$ cat config.mk
export PLATFORM = ihp-sg13g2
export DESIGN_NAME = stepdown_corestate_sequencer
export DESIGN_NICKNAME = d
export VERILOG_FILES = /design/src/rtl/stepdown_corestate_pkg.sv /design/src/rtl/stepdown_deadtime_ctr.sv /design/src/rtl/stepdown_corestate_sequencer.sv
export SDC_FILE = /design/constraint.sdc
export NUM_CORES = 1
export LEC_CHECK = 0
export BUFFER_PORTS_ARGS = -buffer_cell sg13g2_buf_2
export CORE_AREA = 20 20 166 133
export CTS_CLUSTER_SIZE = 8
export DETAILED_ROUTE_END_ITERATION = 8
export DIE_AREA = 0 0 186 153
export GPL_TIMING_DRIVEN = 0
export HOLD_SLACK_MARGIN = 0.12
export PLACE_DENSITY = 0.46
export SYNTH_ARGS = -nofsm -noshare
export SYNTH_HDL_FRONTEND = slang
export SYNTH_HIERARCHICAL = 1
export SYNTH_SLANG_ARGS = --single-unit
$ cat constraint.sdc
create_clock -name CELCLK -period 4.1 [get_ports CELCLK]
set_input_delay 0.205 -clock CELCLK [delete_from_list [all_inputs] [get_ports CELCLK]]
set_output_delay 0.205 -clock CELCLK [all_outputs]
set_load 0.01 [all_outputs]
$ cat src/rtl/stepdown_corestate_pkg.sv
// ------------------------------------------------------------------------
// stepdown_corestate_pkg: core-state codes, sequencer FSM states, code check
// Revision: 1.0
// ------------------------------------------------------------------------
`default_nettype none

package stepdown_corestate_pkg;

  typedef enum logic [2:0] {
    CODE_OFF       = 3'd0,
    CODE_SOFTSTART = 3'd1,
    CODE_BUCK      = 3'd2,
    CODE_SKIP      = 3'd3,
    CODE_DISCH     = 3'd4
  } code_e;

  typedef enum logic [3:0] {
    ST_OFF   = 4'd0,
    ST_DT    = 4'd1,
    ST_HS    = 4'd2,
    ST_DT_HL = 4'd3,
    ST_LS    = 4'd4,
    ST_DT_LH = 4'd5,
    ST_SKIP  = 4'd6,
    ST_DISCH = 4'd7,
    ST_FAULT = 4'd8
  } fsm_e;

  function automatic logic code_illegal(input logic [2:0] code);
    return code > 3'd4;
  endfunction

endpackage

`default_nettype wire

$ cat src/rtl/stepdown_deadtime_ctr.sv
// ------------------------------------------------------------------------
// stepdown_deadtime_ctr: loadable saturating down-counter, done on last cycle
// Revision: 1.0
// ------------------------------------------------------------------------
`default_nettype none

module stepdown_deadtime_ctr #(
  parameter int DW = 8
) (
  input  logic          clk,
  input  logic          rst_n,
  input  logic          load,
  input  logic [DW-1:0] load_val,
  output logic          done
);

  logic [DW-1:0] cnt;

  always_ff @(posedge clk or negedge rst_n) begin
    if (!rst_n) begin
      cnt <= '0;
    end else if (load) begin
      cnt <= load_val;
    end else if (cnt != '0) begin
      cnt <= cnt - 1'b1;
    end
  end

  // done marks the final cycle of the loaded interval so the owner can leave on this edge
  assign done = (cnt == DW'(1));

endmodule

`default_nettype wire

$ cat src/rtl/stepdown_corestate_sequencer.sv
// ------------------------------------------------------------------------
// stepdown_corestate_sequencer: core-state handshake to dead-timed HS/LS gate PWM
// Revision: 1.0
// ------------------------------------------------------------------------
`default_nettype none

module stepdown_corestate_sequencer
  import stepdown_corestate_pkg::*;
#(
  parameter int DT_CYC  = 4,
  parameter int PER_CYC = 32,
  parameter int DW      = 8
) (
  input  logic          CELCLK,
  input  logic          CELRSTB,
  input  logic          CELV,
  input  logic          CELG,
  input  logic          SUB,
  input  logic          state_vld,
  input  logic [2:0]    state_code,
  input  logic [DW-1:0] duty,
  input  logic          fault_clr,
  output logic          state_rdy,
  output logic          hs_en,
  output logic          ls_en,
  output logic [2:0]    cur_state,
  output logic          fault
);

  localparam logic [DW-1:0] MAX_D  = DW'(PER_CYC - 2 * DT_CYC - 1);
  localparam logic [DW-1:0] LS_END = DW'(PER_CYC - DT_CYC);
  localparam logic [DW-1:0] DT_LEN = DW'(DT_CYC);

  fsm_e          st;
  logic [DW-1:0] pc;
  logic [DW-1:0] dval;
  logic [DW-1:0] ss;

  logic          accept;
  logic          illegal;
  logic [DW-1:0] pc_nxt;
  logic [DW-1:0] cd;
  logic [DW-1:0] d_new;
  logic          hs_end;
  logic          ls_end;
  logic          dt_load;
  logic          dt_done;
  logic          period_start;
  logic          unused_supply;

  assign unused_supply = CELV ^ CELG ^ SUB;

  always_comb begin
    accept  = state_vld & state_rdy;
    illegal = code_illegal(state_code);
    pc_nxt  = pc + 1'b1;
    cd      = (duty > MAX_D) ? MAX_D : duty;
    d_new   = cd;
    if (cur_state == CODE_SOFTSTART && ss < cd) begin
      d_new = ss;
    end
    hs_end  = (st == ST_HS) && (pc_nxt == dval);
    ls_end  = (st == ST_LS) && (pc_nxt == LS_END);
    dt_load = accept ? !illegal : (hs_end | ls_end);
    period_start = dt_done &&
                   ((st == ST_DT_LH) ||
                    (st == ST_DT && (cur_state == CODE_BUCK || cur_state == CODE_SOFTSTART)));
  end

  stepdown_deadtime_ctr #(
    .DW(DW)
  ) u_dt_ctr (
    .clk      (CELCLK),
    .rst_n    (CELRSTB),
    .load     (dt_load),
    .load_val (DT_LEN),
    .done     (dt_done)
  );

  always_ff @(posedge CELCLK or negedge CELRSTB) begin
    if (!CELRSTB) begin
      st        <= ST_OFF;
      hs_en     <= 1'b0;
      ls_en     <= 1'b0;
      state_rdy <= 1'b0;
      cur_state <= 3'd0;
      fault     <= 1'b0;
      pc        <= '0;
      dval      <= '0;
      ss        <= '0;
    end else if (accept) begin
      // Any active enable drops on the accepting edge, before the dead time starts
      hs_en     <= 1'b0;
      ls_en     <= 1'b0;
      state_rdy <= 1'b0;
      pc        <= '0;
      ss        <= '0;
      if (illegal) begin
        st    <= ST_FAULT;
        fault <= 1'b1;
      end else begin
        st        <= ST_DT;
        cur_state <= state_code;
      end
    end else if (period_start) begin
      pc        <= '0;
      dval      <= d_new;
      state_rdy <= 1'b1;
      if (cur_state == CODE_SOFTSTART && ss < cd) begin
        ss <= ss + 1'b1;
      end
      if (d_new != '0) begin
        st    <= ST_HS;
        hs_en <= 1'b1;
        ls_en <= 1'b0;
      end else begin
        st    <= ST_LS;
        hs_en <= 1'b0;
        ls_en <= 1'b1;
      end
    end else begin
      case (st)
        ST_OFF: state_rdy <= 1'b1;
        ST_DT: begin
          if (dt_done) begin
            state_rdy <= 1'b1;
            case (cur_state)
              CODE_DISCH: begin
                st    <= ST_DISCH;
                ls_en <= 1'b1;
              end
              CODE_SKIP: st <= ST_SKIP;
              default:   st <= ST_OFF;
            endcase
          end
        end
        ST_HS: begin
          pc        <= pc_nxt;
          state_rdy <= 1'b0;
          if (hs_end) begin
            st    <= ST_DT_HL;
            hs_en <= 1'b0;
          end
        end
        ST_DT_HL: begin
          pc <= pc_nxt;
          if (dt_done) begin
            st    <= ST_LS;
            ls_en <= 1'b1;
          end
        end
        ST_LS: begin
          pc        <= pc_nxt;
          state_rdy <= 1'b0;
          if (ls_end) begin
            st    <= ST_DT_LH;
            ls_en <= 1'b0;
          end
        end
        ST_DT_LH: pc <= pc_nxt;
        ST_SKIP: begin
          pc        <= '0;
          state_rdy <= 1'b1;
        end
        ST_DISCH: state_rdy <= 1'b1;
        ST_FAULT: begin
          if (fault_clr) begin
            st        <= ST_OFF;
            fault     <= 1'b0;
            state_rdy <= 1'b1;
          end
        end
        default: st <= ST_OFF;
      endcase
    end
  end

endmodule

`default_nettype wire

# After elaboration in Yosys (flattened, before gate mapping)

Cells that the tools add are included.

Flip-flop bits (word level): 43
Bits of input ports: 18
Output and inout bits: 7
Logic and storage cells: 121

Add/subtract/negate cells: 3
Order comparisons: 3
Equality and inequality tests: 24
Muxes and demuxes: 44
Bitwise operators: 4
Reduce and logical (&&, ||, !) cells: 33

Operators with widths:

| cell                                                                  | count |
|---|---|
| 8-bit two-way mux                                                     | 9 |
| 4-bit two-way mux                                                     | 8 |
| 4-bit case mux with 6 select lines                                    | 1 |
| 1-bit two-way mux                                                     | 21 |
| 4-bit inequality test, second input constant                          | 5 |
| 8-bit by 1-bit adder with 8-bit output, second input constant         | 2 |
| 4-bit by 3-bit equality test with 1-bit output, second input constant | 4 |
| 8-bit case mux with 2 select lines                                    | 1 |
| 8-bit nonzero test                                                    | 2 |
| 2-bit nonzero test                                                    | 5 |
| 4-bit by 2-bit equality test with 1-bit output, second input constant | 2 |
| 8-bit by 1-bit equality test with 1-bit output, second input constant | 1 |
| 8-bit by 5-bit equality test with 1-bit output, second input constant | 1 |
| 8-bit equality test                                                   | 1 |
| 8-bit by 5-bit > comparator with 1-bit output, second input constant  | 1 |
| 8-bit < comparator                                                    | 1 |
| 2-bit AND reduction                                                   | 4 |
| 4-bit OR reduction                                                    | 2 |
| 8-bit by 1-bit subtractor with 8-bit output, second input constant    | 1 |
| 3-bit by 2-bit equality test with 1-bit output, second input constant | 2 |
| 3-bit case mux with 2 select lines                                    | 1 |
| 6-bit AND reduction                                                   | 1 |
| 3-bit nonzero test                                                    | 2 |
| 6-bit nonzero test                                                    | 1 |
| other kinds (26)                                                      | 32 |

# Longest topological paths before layout

Gate-level depths: netlist of run 1.

Word-level depth: 9
Gate-level depth with buffers: 9
Depth with buffers taken out: 9

# Cells and area by module

Netlist of run 1, hierarchy kept.

By module, submodules not included:

| module                       | times used | cells an instance | area an instance (µm²) | seq. area each (µm²) |
|---|---|---|---|---|
| stepdown_corestate_sequencer | 1          | 274               | 3,935.2                | 1,567.6 |
| stepdown_deadtime_ctr        | 1          | 45                | 769.2                  | 391.9 |

# Worst setup path after synthesis of run 1

No wires, ideal clock.

Path kind: reg-to-reg
From: register u_dt_ctr.cnt[4]
To: register st[0]
Library setup time: 0.119 ns
Arrival time: 1.545 ns
Required time: 3.981 ns
Setup slack: 2.436 ns
Cell stages (with the launch flop): 10
Clock period less this slack: 1.664 ns
Cell sequence: dfrbpq_1 > or4_1 > nor4_1 > nand2_1 > nor3_1 > a21oi_2 > a21o_1 > a21o_1 > or2_1 > mux2_1

Longest elaborated chain between the ends: 4
Elaborated cells between the ends (all ways): 11

Ends and longest elaborated chain:

| what                                                                             | RTL line                            | text |
|---|---|---|
| start: declaration                                                               | stepdown_deadtime_ctr.sv:17         | `logic [DW-1:0] cnt;` |
| start signal: assignment                                                         | stepdown_deadtime_ctr.sv:23         | `cnt <= load_val;` |
| start signal: assignment                                                         | stepdown_deadtime_ctr.sv:25         | `cnt <= cnt - 1'b1;` |
| 8-bit by 1-bit equality test with 1-bit output (*)                               | stepdown_deadtime_ctr.sv:30         | `assign done = (cnt == DW'(1));` |
| via dt_done                                                                      | stepdown_corestate_sequencer.sv:47  | `logic dt_done;` |
| 1-bit logical AND                                                                | stepdown_corestate_sequencer.sv:65  | `period_start = dt_done &&` |
| 4-bit inequality test (no source line), or another cell as far along             | --                                  |  |
| 6-bit AND reduction (no source line) / 4-bit two-way mux (equally long branches) | --                                  |  |
| end signal: assignment                                                           | stepdown_corestate_sequencer.sv:82  | `st <= ST_OFF;` |
| end signal: assignment                                                           | stepdown_corestate_sequencer.sv:99  | `st <= ST_FAULT;` |
| end signal: assignment                                                           | stepdown_corestate_sequencer.sv:102 | `st <= ST_DT;` |
| end: declaration                                                                 | stepdown_corestate_sequencer.sv:34  | `fsm_e st;` |

The timed path passes the listed nets; every way through them passes the cells marked *.
A chain may end at the register's enable or synchronous reset.

# Worst setup path in the final report of run 1

From: register pc[2]
To: register u_dt_ctr.cnt[6]

Longest elaborated chain between the ends: 6
Elaborated cells between the ends (all ways): 9

Ends and longest elaborated chain:

| what                                                                                         | RTL line                                                               | text |
|---|---|---|
| start: declaration                                                                           | stepdown_corestate_sequencer.sv:35                                     | `logic [DW-1:0] pc;` |
| start signal: assignment                                                                     | stepdown_corestate_sequencer.sv:138                                    | `pc <= pc_nxt;` |
| start signal: assignment                                                                     | stepdown_corestate_sequencer.sv:146                                    | `pc <= pc_nxt;` |
| start signal: assignment                                                                     | stepdown_corestate_sequencer.sv:153                                    | `pc <= pc_nxt;` |
| 8-bit by 1-bit adder with 8-bit output (*)                                                   | stepdown_corestate_sequencer.sv:56                                     | `pc_nxt = pc + 1'b1;` |
| 8-bit equality test / 8-bit by 5-bit equality test with 1-bit output (equally long branches) | stepdown_corestate_sequencer.sv:62, stepdown_corestate_sequencer.sv:63 |  |
| 1-bit logical AND (on tied branches)                                                         | stepdown_corestate_sequencer.sv:62, stepdown_corestate_sequencer.sv:63 |  |
| 1-bit OR (*)                                                                                 | stepdown_corestate_sequencer.sv:64                                     | `dt_load = accept ? !illegal : (hs_end \| ls_end);` |
| 1-bit two-way mux (*)                                                                        | stepdown_corestate_sequencer.sv:64                                     |  |
| via dt_load                                                                                  | stepdown_corestate_sequencer.sv:46                                     | `logic dt_load;` |
| 8-bit two-way mux / 2-bit nonzero test (equally long branches)                               | --                                                                     |  |

Marks and branches as above.

==> key figures, run 1 <==
Die
  – Chip Height: 153 um
  – Core area: 15900 um2
  – N_taps: 0
  – Initial Utilization: 29.5%
  – Die width: 186 um
  – Die footprint: 28500 um2
  – Site row count: 29
  – Num ports: 25

Pwr
  – Maximum VDD drop: 1580 uV
  – Sw Ratio: 18.3%
  – Int Power: 0.780 mW
  – PD cells: 182 nW/um2
  – Flop pwr share: 62.8%
  – Psw: 0.175 mW
  – Leak: 686 nW
  – Clk network pwr share: 27.9%
  – Total chip power: 0.956 mW
  – Combinational power share: 9.3%

Layout
  – Fraction of layout cells with a size suffix above 1: 11.1%
  – Antenna diodes: 0
  – Area Overhead vs Synth: 11.6%
  – Cell area after layout: 5250 um2
  – Util after Layout: 32.9%
  – Final net count: 389

Routing
  – Via count: 2381
  – Vias per cell: 6.45
  – Drt initial violations: 64
  – # DRC: 0
  – Routed Antenna Nets: 0
  – Drt pass-1 iters: 4
  – WL/cell: 24.5 um
  – Post-Route WL: 9050 um

Critical path
  – Crit end category: register
  – Worst Path Max Fanout: 8
  – Crit path kind: register to register
  – Critical Path Start Type: register
  – Flop2flop setup slack: 2.05 ns
  – Crit path required time: 4.15 ns
  – Worst EP arrival: 2.10 ns

Timing
  – Final setup violation count: 0
  – Max-fanout violation count: 0
  – F_max: 487 MHz
  – Final hold slack: 0.222 ns
  – Final Max Tran Viols: 0
  – Worst Skew: 0.00391 ns
  – Fin crit period: 2.05 ns
  – Worst slew margin: 85.6%
  – Final hold violations: 0
  – Setup TNS Final: 0 ns
  – Worst-margin pin slew: 0.361 ns
  – Fin crit share: 50.1%
  – RSZ-0062 raised after global routing: false

Global routing
  – Initial antenna violation count: 0
  – First-pass GRT wire length: 14400 um
  – Gr usage total: 4.36%
  – GRT overflow: 0
  – Largest net degree at the start of global routing: 9
  – Via count of the first global-routing pass: 2457

Clocking
  – Num CTS Buffers: 9
  – Hold_buf cts: 0
  – PostCTS Resize Cnt: 0
  – Total setup buffers inserted after CTS: 0
  – CTS tree: done
  – Clock sinks: 40
  – Root buf cell: buf_8
  – Reg clk slew, reported paths: 0.03 ns
  – Clock latency on the worst-skew pair: 0.17 ns
  – CTS H-tree depth: 3
  – Longest Clk Path Bufs: 2

Synth
  – Synthesis Warnings: 4
  – Top-area cell type share of the netlist area: 41.7%
  – Sequential-to-total area share from yosys stat: 41.7%
  – Yosys reg bits: 40
  – Post-Synthesis Cell Area: 4700 um2
  – Yosys top cell by area: dfrbpq_1
  – Yosys cell types: 35
  – Post-Syn Instances: 319
  – Synth area leaders: dfrbpq_1, o21ai_1, a21oi_1, nor2_1, mux2_1
  – Syn avg cell area: 14.7 um2

Flow run
  – Max Cap Viol: 0

Placed design
  – Post-DP HPWL: 7140 um
  – GPL Wtd Cong: 0.494
  – Placement Cell Area: 5040 um2
  – # port buffers: 21

Outcome
  – Status: complete, no violations

Hold path
  – Min-Delay Path Class: primary input to register
sequential cells by signal (all words and copies together) (netlist names):
signal	flops
ls_en	1
cur_state	3
hs_en	1
st	4
pc	8
fault	1
dval	5
state_rdy	1
u_dt_ctr/cnt	8
ss	8
placed cells by master, fill, tap and decap left out, drive strengths merged, types with 7 or more instances in the layout:
cell	netlist	final
nand4	7	7
or4	7	7
tielo	1	7
nor4	8	8
buf	9	53
nand2b	7	7
a22oi	8	8
a21o	10	10
dfrbpq	40	40
o21ai	35	35
nor2b	8	8
a21oi	25	25
mux2	11	11
nor2	30	30
or2	7	7
and2	16	16
inv	22	22
nand2	17	17
nor3	18	18
metrics by stage:
stage,setup slack [ns],cells
after detailed placement,2.00,360
after global routing,1.80,369
after global placement,2.08,346
final,2.05,369
after floorplan,2.44,325
after CTS,2.00,369
kinds of logic after synthesis:
family	share of synthesized area, %
buffers and inverters	4.32
DFF	41.7
and+or+nand+nor	28.9
xor gates and xnor gates	2.78
other	0.309
muxes	4.24
AOI/OAI and AO/OA	17.8
layout make-up:
class                   count  area [um2]
fillers                  1067       10700
multi-input cells         246        2530
flip-flops and latches     40        1960
repair buffers             35         292
clock buffers               9         212
inverters                  22         120
plain buffers               9        83.5
tie cells                   8        58.1
cell usage after synthesis, drive strengths merged:
library cell  count
and3              3
xnor2             6
nand2            17
nand2b            7
or4               7
tiehi             1
a22oi             8
nand3b            6
tielo             1
a221oi            5
dfrbpq           40
inv              22
nor2             30
nand4             7
buf               9
or3               5
nor4              8
and2             16
mux2             11
nor2b             8
o21ai            35
nand3             4
nor3             18
xor2              3
or2               7
a21oi            25
a21o             10
per-layer routing:
metal   vias to the layer above  track usage, %  wire length, um  part of all wire [%]
Metal2                     1092            8.86             4210                    47
Metal4                        0               0              128                   1.4
Metal1                     1257               -                -                     -
Metal3                       32            8.55             4710                    52
Metal5                        -               0                0                     0
critical path: stages, from the launching register on:
cell	delay [ns]
dfrbpq_1	0.25
nand4_1	0.27
nor3_2	0.21
a22oi_1	0.13
a221oi_1	0.19
a21oi_1	0.17
a21oi_1	0.25
buf_1	0.15
buf_1	0.16
a221oi_1	0.07
a21oi_1	0.07
power by group through the flow:
stage / clock network, mW / registers (mW) / logic [mW]
after global routing: 0.287 / 0.605 / 0.0993
after global placement: 0 / 0.604 / 0.0867
after floorplan: 0 / 0.597 / 0.0661
after CTS: 0.274 / 0.600 / 0.0890
after detailed placement: 0 / 0.604 / 0.0885
final: 0.266 / 0.601 / 0.0890
path summary, 6_finish.rpt:
check | start | to | cells past startpoint
worst max-delay path | pc[2]$_DFFE_PN0P_ | u_dt_ctr/cnt[6]$_DFFE_PN0P_ | 10
worst min-delay path | state_code[1] | cur_state[0]$_DFFE_PN0P_ | 3
worst max register to register | pc[2]$_DFFE_PN0P_ | u_dt_ctr/cnt[6]$_DFFE_PN0P_ | 10
worst min register to register | ss[7]$_DFFE_PN0P_ | ss[7]$_DFFE_PN0P_ | 1
max in group asynchronous | CELRSTB | ss[1]$_DFFE_PN0P_ | 4
min in group asynchronous | CELRSTB | u_dt_ctr/cnt[4]$_DFFE_PN0P_ | 2
Note: power is estimated with default switching activity, not from simulation.
==> run 2, diff against run 1 <==
--- a/config.mk
+++ b/config.mk
@@ -12,7 +12,7 @@
 export DIE_AREA = 0 0 186 153
 export GPL_TIMING_DRIVEN = 0
 export HOLD_SLACK_MARGIN = 0.12
-export PLACE_DENSITY = 0.46
+export PLACE_DENSITY = 0.47
 export SYNTH_ARGS = -nofsm -noshare
 export SYNTH_HDL_FRONTEND = slang
 export SYNTH_HIERARCHICAL = 1
==> constraint.sdc (replaced) <==
create_clock -name CELCLK -period 1.7 [get_ports CELCLK]
set_input_delay 0.085 -clock CELCLK [delete_from_list [all_inputs] [get_ports CELCLK]]
set_output_delay 0.085 -clock CELCLK [all_outputs]
set_load 0.01 [all_outputs]
==> key figures, run 2 (same netlist as run 1, synthesis figures left out) <==
Outcome
  – Status: complete, but fails checks
  – Failing checks: negative setup slack

Pwr
  – Leak: 662 nW (-3.5%)
  – Sw Ratio: 19.1% (+0.78 points)
  – Combinational power share: 14.0% (+4.7 points)
  – Clk network pwr share: 26.1% (-1.8 points)
  – PD cells: 424 nW/um2 (+130%)
  – Maximum VDD drop: 2480 uV (+57%)
  – Flop pwr share: 60.0% (-2.8 points)
  – Int Power: 1.96 mW (+150%)
  – Psw: 0.464 mW (+160%)
  – Total chip power: 2.43 mW (+150%)

Die
  – Chip Height: 153 um (unchanged)
  – N_taps: 0 (unchanged)
  – Initial Utilization: 29.5% (unchanged)
  – Site row count: 29 (unchanged)
  – Num ports: 25 (unchanged)
  – Die width: 186 um (unchanged)
  – Core area: 15900 um2 (unchanged)
  – Die footprint: 28500 um2 (unchanged)

Clocking
  – Reg clk slew, reported paths: 0.03 ns (about the same)
  – Longest Clk Path Bufs: 2 (unchanged)
  – Clock sinks: 40 (unchanged)
  – CTS tree: done
  – Root buf cell: buf_8
  – Num CTS Buffers: 9 (unchanged)
  – Clock latency on the worst-skew pair: 0.17 ns (about the same)
  – CTS H-tree depth: 3 (unchanged)

Timing
  – Max-fanout violation count: 0 (unchanged)
  – Worst slew margin: 87.6% (+2.0 points)
  – Final setup margin: -0.0228 ns (-2.07 ns)
  – Setup TNS Final: -0.0859 ns (-0.0859 ns)
  – Fin crit share: 101% (+51 points)
  – Final setup violation count: 5 (+5)
  – Final Max Tran Viols: 0 (unchanged)
  – F_max: 580 MHz (+19%)
  – Fin crit period: 1.72 ns (-0.330 ns)
  – Worst Skew: 0.00495 ns (+0.00104 ns)
  – Final hold violations: 0 (unchanged)
  – Worst-margin pin slew: 0.310 ns (-0.0511 ns)
  – RSZ-0062 raised after global routing: true

Critical path
  – Count of buffer and inverter cells on the critical path: 0 (-2)
  – Worst Path Max Fanout: 4 (-4)
  – Worst EP arrival: 1.77 ns (-0.33 ns)
  – CP Launch Point: u_dt_ctr/cnt[7]$_DFFE_PN0P_
  – Critical Path Start Type: register
  – Slowest cell on the critical path: or4_1
  – Cells along the critical path: or4_1 > nor4_2 > nand2_2 > nor3_2 > a21oi_2 > a21o_1 > a21o_1 > or2_1 > mux2_1
  – Top Family by Delay on Critical Path: simple AND/OR/NAND/NOR gates
  – Crit path required time: 1.75 ns (-2.40 ns)
  – Startpoint of the worst-slack reg-to-reg timing path: u_dt_ctr/cnt[7]$_DFFE_PN0P_
  – CP peak stage delay: 0.23 ns (-0.04 ns)
  – Crit end category: register
  – Crit path kind: register to register
  – Crit path top cell by count: a21o_1

Layout
  – Top Registers: pc: 8 flops, ss: 8 flops, u_dt_ctr/cnt: 8 flops
  – Fraction of layout cells with a size suffix above 1: 16.8% (+5.7 points)
  – Final net count: 431 (+11%)
  – Antenna diodes: 0 (unchanged)
  – Commonest non-fill, non-tap cell in the layout: buf_1
  – Util after Layout: 35.9% (+3.0 points)
  – Area Overhead vs Synth: 21.8%
  – Post-Layout Cell Count: 411 (+11%)
  – Commonest cells after routing, fill and taps aside: buf_1, o21ai_1, dfrbpq_1

Placed design
  – GPL Wtd Cong: 0.491 (-0.59%)
  – # port buffers: 21 (unchanged)
  – Cell count after placement: 359 (-0.28%)
  – Post-DP HPWL: 7230 um (+1.4%)
  – Dpl ws: -0.402 ns (-2.40 ns)

Hold path
  – Hold Crit Start: state_code[0]
  – Min-Delay Path Class: primary input to register

Routing
  – Via count: 2485 (+4.4%)
  – WL/cell: 23.5 um (-4.3%)
  – # DRC: 0 (unchanged)
  – Vias per cell: 6.05 (-6.3%)
  – Drt initial violations: 139 (+120%)
  – Drt pass-1 iters: 4 (unchanged)
  – Routed Antenna Nets: 0 (unchanged)
  – Post-Route WL: 9650 um (+6.6%)

Global routing
  – Initial antenna violation count: 0 (unchanged)
  – GRT overflow: 0 (unchanged)
  – Gr usage total: 4.52% (+0.16 points)
  – Largest net degree at the start of global routing: 9 (unchanged)
  – First-pass GRT wire length: 14700 um (+2.2%)
  – Via count of the first global-routing pass: 2503 (+1.9%)

Flow run
  – Max Cap Viol: 0 (unchanged)
## run 2: path summary, 6_finish.rpt
check / endpoint / slack (ns) / depth (start not counted)
min in group asynchronous: pc[6]$_DFFE_PN0P_ / 0.26 / 2
worst min-delay path: cur_state[1]$_DFFE_PN0P_ / 0.14 / 3
worst max register to register: st[0]$_DFFE_PN0P_ / -0.02 / 9
worst min register to register: ss[6]$_DFFE_PN0P_ / 0.28 / 1
worst max-delay path: st[0]$_DFFE_PN0P_ / -0.02 / 9
max in group asynchronous: st[2]$_DFFE_PN0P_ / 1.06 / 3
## run 2: tightest hold or removal path, cell delays in order
cell and delay [ns]:
buf_2 0.07, a21oi_1 0.07, a21oi_1 0.06
## run 2: cell type report
class	count	area, um2
flip-flops and latches	40	1970
fillers	1052	10200
multi-input cells	246	2610
inverters	22	120
repair buffers	78	680
tie cells	8	58.1
clock buffers	9	212
plain buffers	8	76.2
## run 2: timing repair
action                                 4_1_cts  5_1_grt
setup buffers                                9       33
gates resized for setup                      6       25
hold buffers                                 2        0
setup endpoints to repair                   30       19
pin swaps                                    9       17
endpoints found under the hold margin        2        0
## run 2: through the flow
step	cell area, um2	hold slack [ns]
2_1_floorplan	4750	0.182
3_3_place_gp	4940	0.276
3_5_place_dp	5030	0.273
4_1_cts	5380	0.128
5_1_grt	5730	0.127
6_report	5730	0.145
## run 2: routing by layer
layer	global-route usage, %	wire length (um)	vias to the layer above
Metal1	-	-	1344
Metal2	9.83	4760	1102
Metal3	8.37	4650	39
Metal4	0	245	0
Metal5	0	0	-
## run 2: power by group through the flow
stage / sequential, mW / combinational [mW] / clock (mW)
after floorplan: 1.44 / 0.159 / 0
after global placement: 1.46 / 0.208 / 0
after detailed placement: 1.46 / 0.216 / 0
after CTS: 1.45 / 0.223 / 0.652
after global routing: 1.47 / 0.381 / 0.689
final: 1.46 / 0.339 / 0.632
==> run 3, diff against run 2 <==
--- a/config.mk
+++ b/config.mk
@@ -7,12 +7,14 @@
 export LEC_CHECK = 0
 export BUFFER_PORTS_ARGS = -buffer_cell sg13g2_buf_2
 export CORE_AREA = 20 20 166 133
+export CTS_BUF_LIST = sg13g2_buf_8
 export CTS_CLUSTER_SIZE = 8
 export DETAILED_ROUTE_END_ITERATION = 8
 export DIE_AREA = 0 0 186 153
 export GPL_TIMING_DRIVEN = 0
 export HOLD_SLACK_MARGIN = 0.12
 export PLACE_DENSITY = 0.47
+export SKIP_CTS_REPAIR_TIMING = 1
 export SYNTH_ARGS = -nofsm -noshare
 export SYNTH_HDL_FRONTEND = slang
 export SYNTH_HIERARCHICAL = 1
==> key figures, run 3 (same netlist as run 1, synthesis figures left out) <==
Clocking
  – Clock latency on the worst-skew pair: 0.17 ns (about the same)
  – Reg clk slew, reported paths: 0.03 ns (about the same)
  – Clock sinks: 40 (unchanged)
  – CTS H-tree depth: 3 (unchanged)
  – Num CTS Buffers: 9 (unchanged)
  – Longest Clk Path Bufs: 2 (unchanged)
  – CTS tree: done
  – Root buf cell: buf_8

Pwr
  – Clk network pwr share: 26.1% (about the same)
  – Int Power: 1.96 mW (about the same)
  – Sw Ratio: 19.3% (+0.14 points)
  – PD cells: 426 nW/um2 (+0.66%)
  – Maximum VDD drop: 4690 uV (+89%)
  – Flop pwr share: 60.0% (about the same)
  – Leak: 663 nW (+0.14%)
  – Psw: 0.468 mW (+1.0%)
  – Combinational power share: 13.9% (about the same)

Hold path
  – Worst hold path endpoint: cur_state[1]$_DFFE_PN0P_
  – Hold Crit Depth: 3 (unchanged)
  – Hold Crit Start: state_code[0]
  – Min-Delay Path Class: primary input to register

Layout
  – Top Registers: pc: 8 flops, ss: 8 flops, u_dt_ctr/cnt: 8 flops
  – Commonest cells after routing, fill and taps aside: buf_1, o21ai_1, dfrbpq_1
  – Fraction of layout cells with a size suffix above 1: 16.6% (-0.16 points)
  – Area Overhead vs Synth: 21.2%
  – Commonest non-fill, non-tap cell in the layout: buf_1
  – Antenna diodes: 0 (unchanged)
  – Final net count: 429 (-0.46%)
  – Cell area after layout: 5700 um2 (-0.41%)
  – Fillers: 1051 (-0.095%)

Die
  – Core area: 15900 um2 (unchanged)
  – Die footprint: 28500 um2 (unchanged)
  – Die width: 186 um (unchanged)
  – Num ports: 25 (unchanged)
  – Chip Height: 153 um (unchanged)
  – N_taps: 0 (unchanged)
  – Site row count: 29 (unchanged)
  – Initial Utilization: 29.5% (unchanged)

Placed design
  – Post-DP HPWL: 7230 um (unchanged)
  – GPL Wtd Cong: 0.491 (unchanged)
  – Placement Cell Area: 5030 um2 (unchanged)
  – # port buffers: 21 (unchanged)

Outcome
  – Status: complete, no violations

Timing
  – Worst Skew: 0.00547 ns (+0.000514 ns)
  – Fin crit share: 99.9% (-1.5 points)
  – Final hold slack: 0.145 ns (-0.000270 ns)
  – Setup TNS Final: 0 ns (+0.0859 ns)
  – Worst slew margin: 87.7% (about the same)
  – Final setup violation count: 0 (-5)
  – F_max: 589 MHz (+1.5%)
  – Final Max Tran Viols: 0 (unchanged)
  – RSZ-0062 raised after global routing: true
  – Fin crit period: 1.70 ns (-0.0250 ns)
  – Worst-margin pin slew: 0.308 ns (-0.00181 ns)
  – Max-fanout violation count: 0 (unchanged)
  – Final hold violations: 0 (unchanged)

Critical path
  – Crit end category: register
  – Crit path required time: 1.75 ns (about the same)
  – Worst EP arrival: 1.75 ns (-0.02 ns)
  – Crit path top cell by count: a21o_1
  – Slowest cell on the critical path: or4_1
  – R2R Path End: st[0]$_DFFE_PN0P_
  – Cells along the critical path: or4_1 > nor4_2 > nand2_2 > nor3_2 > a21oi_2 > a21o_1 > a21o_1 > or2_1 > mux2_1
  – Critical path depth in cells: 9 (unchanged)
  – Count of buffer and inverter cells on the critical path: 0 (unchanged)
  – Worst Path Max Fanout: 4 (unchanged)
  – Crit path kind: register to register
  – CP peak stage delay: 0.22 ns (about the same)
  – Worst Reg-to-Reg Cells: 9 (unchanged)
  – Startpoint of the worst-slack reg-to-reg timing path: u_dt_ctr/cnt[7]$_DFFE_PN0P_
  – Top Family by Delay on Critical Path: simple AND/OR/NAND/NOR gates
  – Critical Path Start Type: register
  – Flop2flop setup slack: 0.002 ns (+0.03 ns)

Routing
  – Routed Antenna Nets: 0 (unchanged)
  – Post-Route WL: 9710 um (+0.57%)
  – Vias per cell: 6.15 (+1.8%)
  – Via count: 2517 (+1.3%)
  – # DRC: 0 (unchanged)
  – Drt initial violations: 129 (-7.2%)
  – WL/cell: 23.7 um (+1.1%)
  – Drt pass-1 iters: 4 (unchanged)

Global routing
  – Metal2 usage: 9.67% (-0.16 points)
  – Largest net degree at the start of global routing: 9 (unchanged)
  – Via count of the first global-routing pass: 2476 (-1.1%)
  – GR Util Metal3: 8.39% (+0.025 points)
  – GRT Max-Usage Layer: Metal2
  – Initial antenna violation count: 0 (unchanged)
  – Gr usage total: 4.50% (-0.028 points)
  – First-pass GRT wire length: 14600 um (-0.63%)
  – Grt Metal4 use: 0% (unchanged)
  – GRT overflow: 0 (unchanged)

Flow run
  – Max Cap Viol: 0 (unchanged)
run 3: cell types whose count changed in the layout (fill, tap and decap cells not counted):
cell     before  now
nand2_1      13   14
buf_1        54   53
nand2_2       4    3
nor2_2        3    2
nor3_1       13   11
nor3_2        5    7
nor2_1       27   28
buf_8        12   11
run 3: tightest hold or removal path, delay by kind of cell:
family                 cells  cell delay [ns]
AOI/OAI and AO/OA          2             0.13
buffers and inverters      1             0.07
run 3: per-layer routing:
| metal | wire (um) | vias up | part of all wire, % |
|---|---|---|---|
| Metal1 | - | 1341 | - |
| Metal5 | 0 | - | 0 |
| Metal3 | 4710 | 37 | 49 |
| Metal4 | 137 | 0 | 1.4 |
| Metal2 | 4860 | 1139 | 50 |
run 3: power groups by stage:
stage	combinational (mW)	sequential (mW)	clock, mW
3_5_place_dp	0.216	1.46	0
3_3_place_gp	0.208	1.46	0
6_report	0.337	1.46	0.634
4_1_cts	0.217	1.45	0.652
2_1_floorplan	0.159	1.44	0
5_1_grt	0.378	1.47	0.689
run 3: final cells by class:
type | count | area [um2] | share of cell area [%]
inverters | 22 | 120 | 2.10
flip-flops and latches | 40 | 1970 | 34.6
repair buffers | 76 | 648 | 11.4
plain buffers | 8 | 78.0 | 1.37
tie cells | 8 | 58.1 | 1.02
multi-input cells | 246 | 2620 | 45.9
clock buffers | 9 | 212 | 3.72
run 3: worst max-delay path by stage:
stage	start	to
3_3_place_gp	pc[2]$_DFFE_PN0P_	u_dt_ctr/cnt[6]$_DFFE_PN0P_
3_5_place_dp	pc[2]$_DFFE_PN0P_	u_dt_ctr/cnt[6]$_DFFE_PN0P_
6_report	u_dt_ctr/cnt[7]$_DFFE_PN0P_	st[0]$_DFFE_PN0P_
4_1_cts	pc[2]$_DFFE_PN0P_	u_dt_ctr/cnt[3]$_DFFE_PN0P_
2_1_floorplan	u_dt_ctr/cnt[4]$_DFFE_PN0P_	st[0]$_DFFE_PN0P_
5_1_grt	u_dt_ctr/cnt[7]$_DFFE_PN0P_	st[0]$_DFFE_PN0P_
run 3: through the flow:
step           std cells  setup WS (ns)  util (%)  total power, mW
5_1_grt              409        -0.0928      35.8             2.54
2_1_floorplan        325         0.0360         -             1.60
4_1_cts              368         -0.421      32.9             2.32
6_report             409        0.00225      35.8             2.43
3_5_place_dp         359         -0.402      31.6             1.68
3_3_place_gp         346         -0.319      31.0             1.66
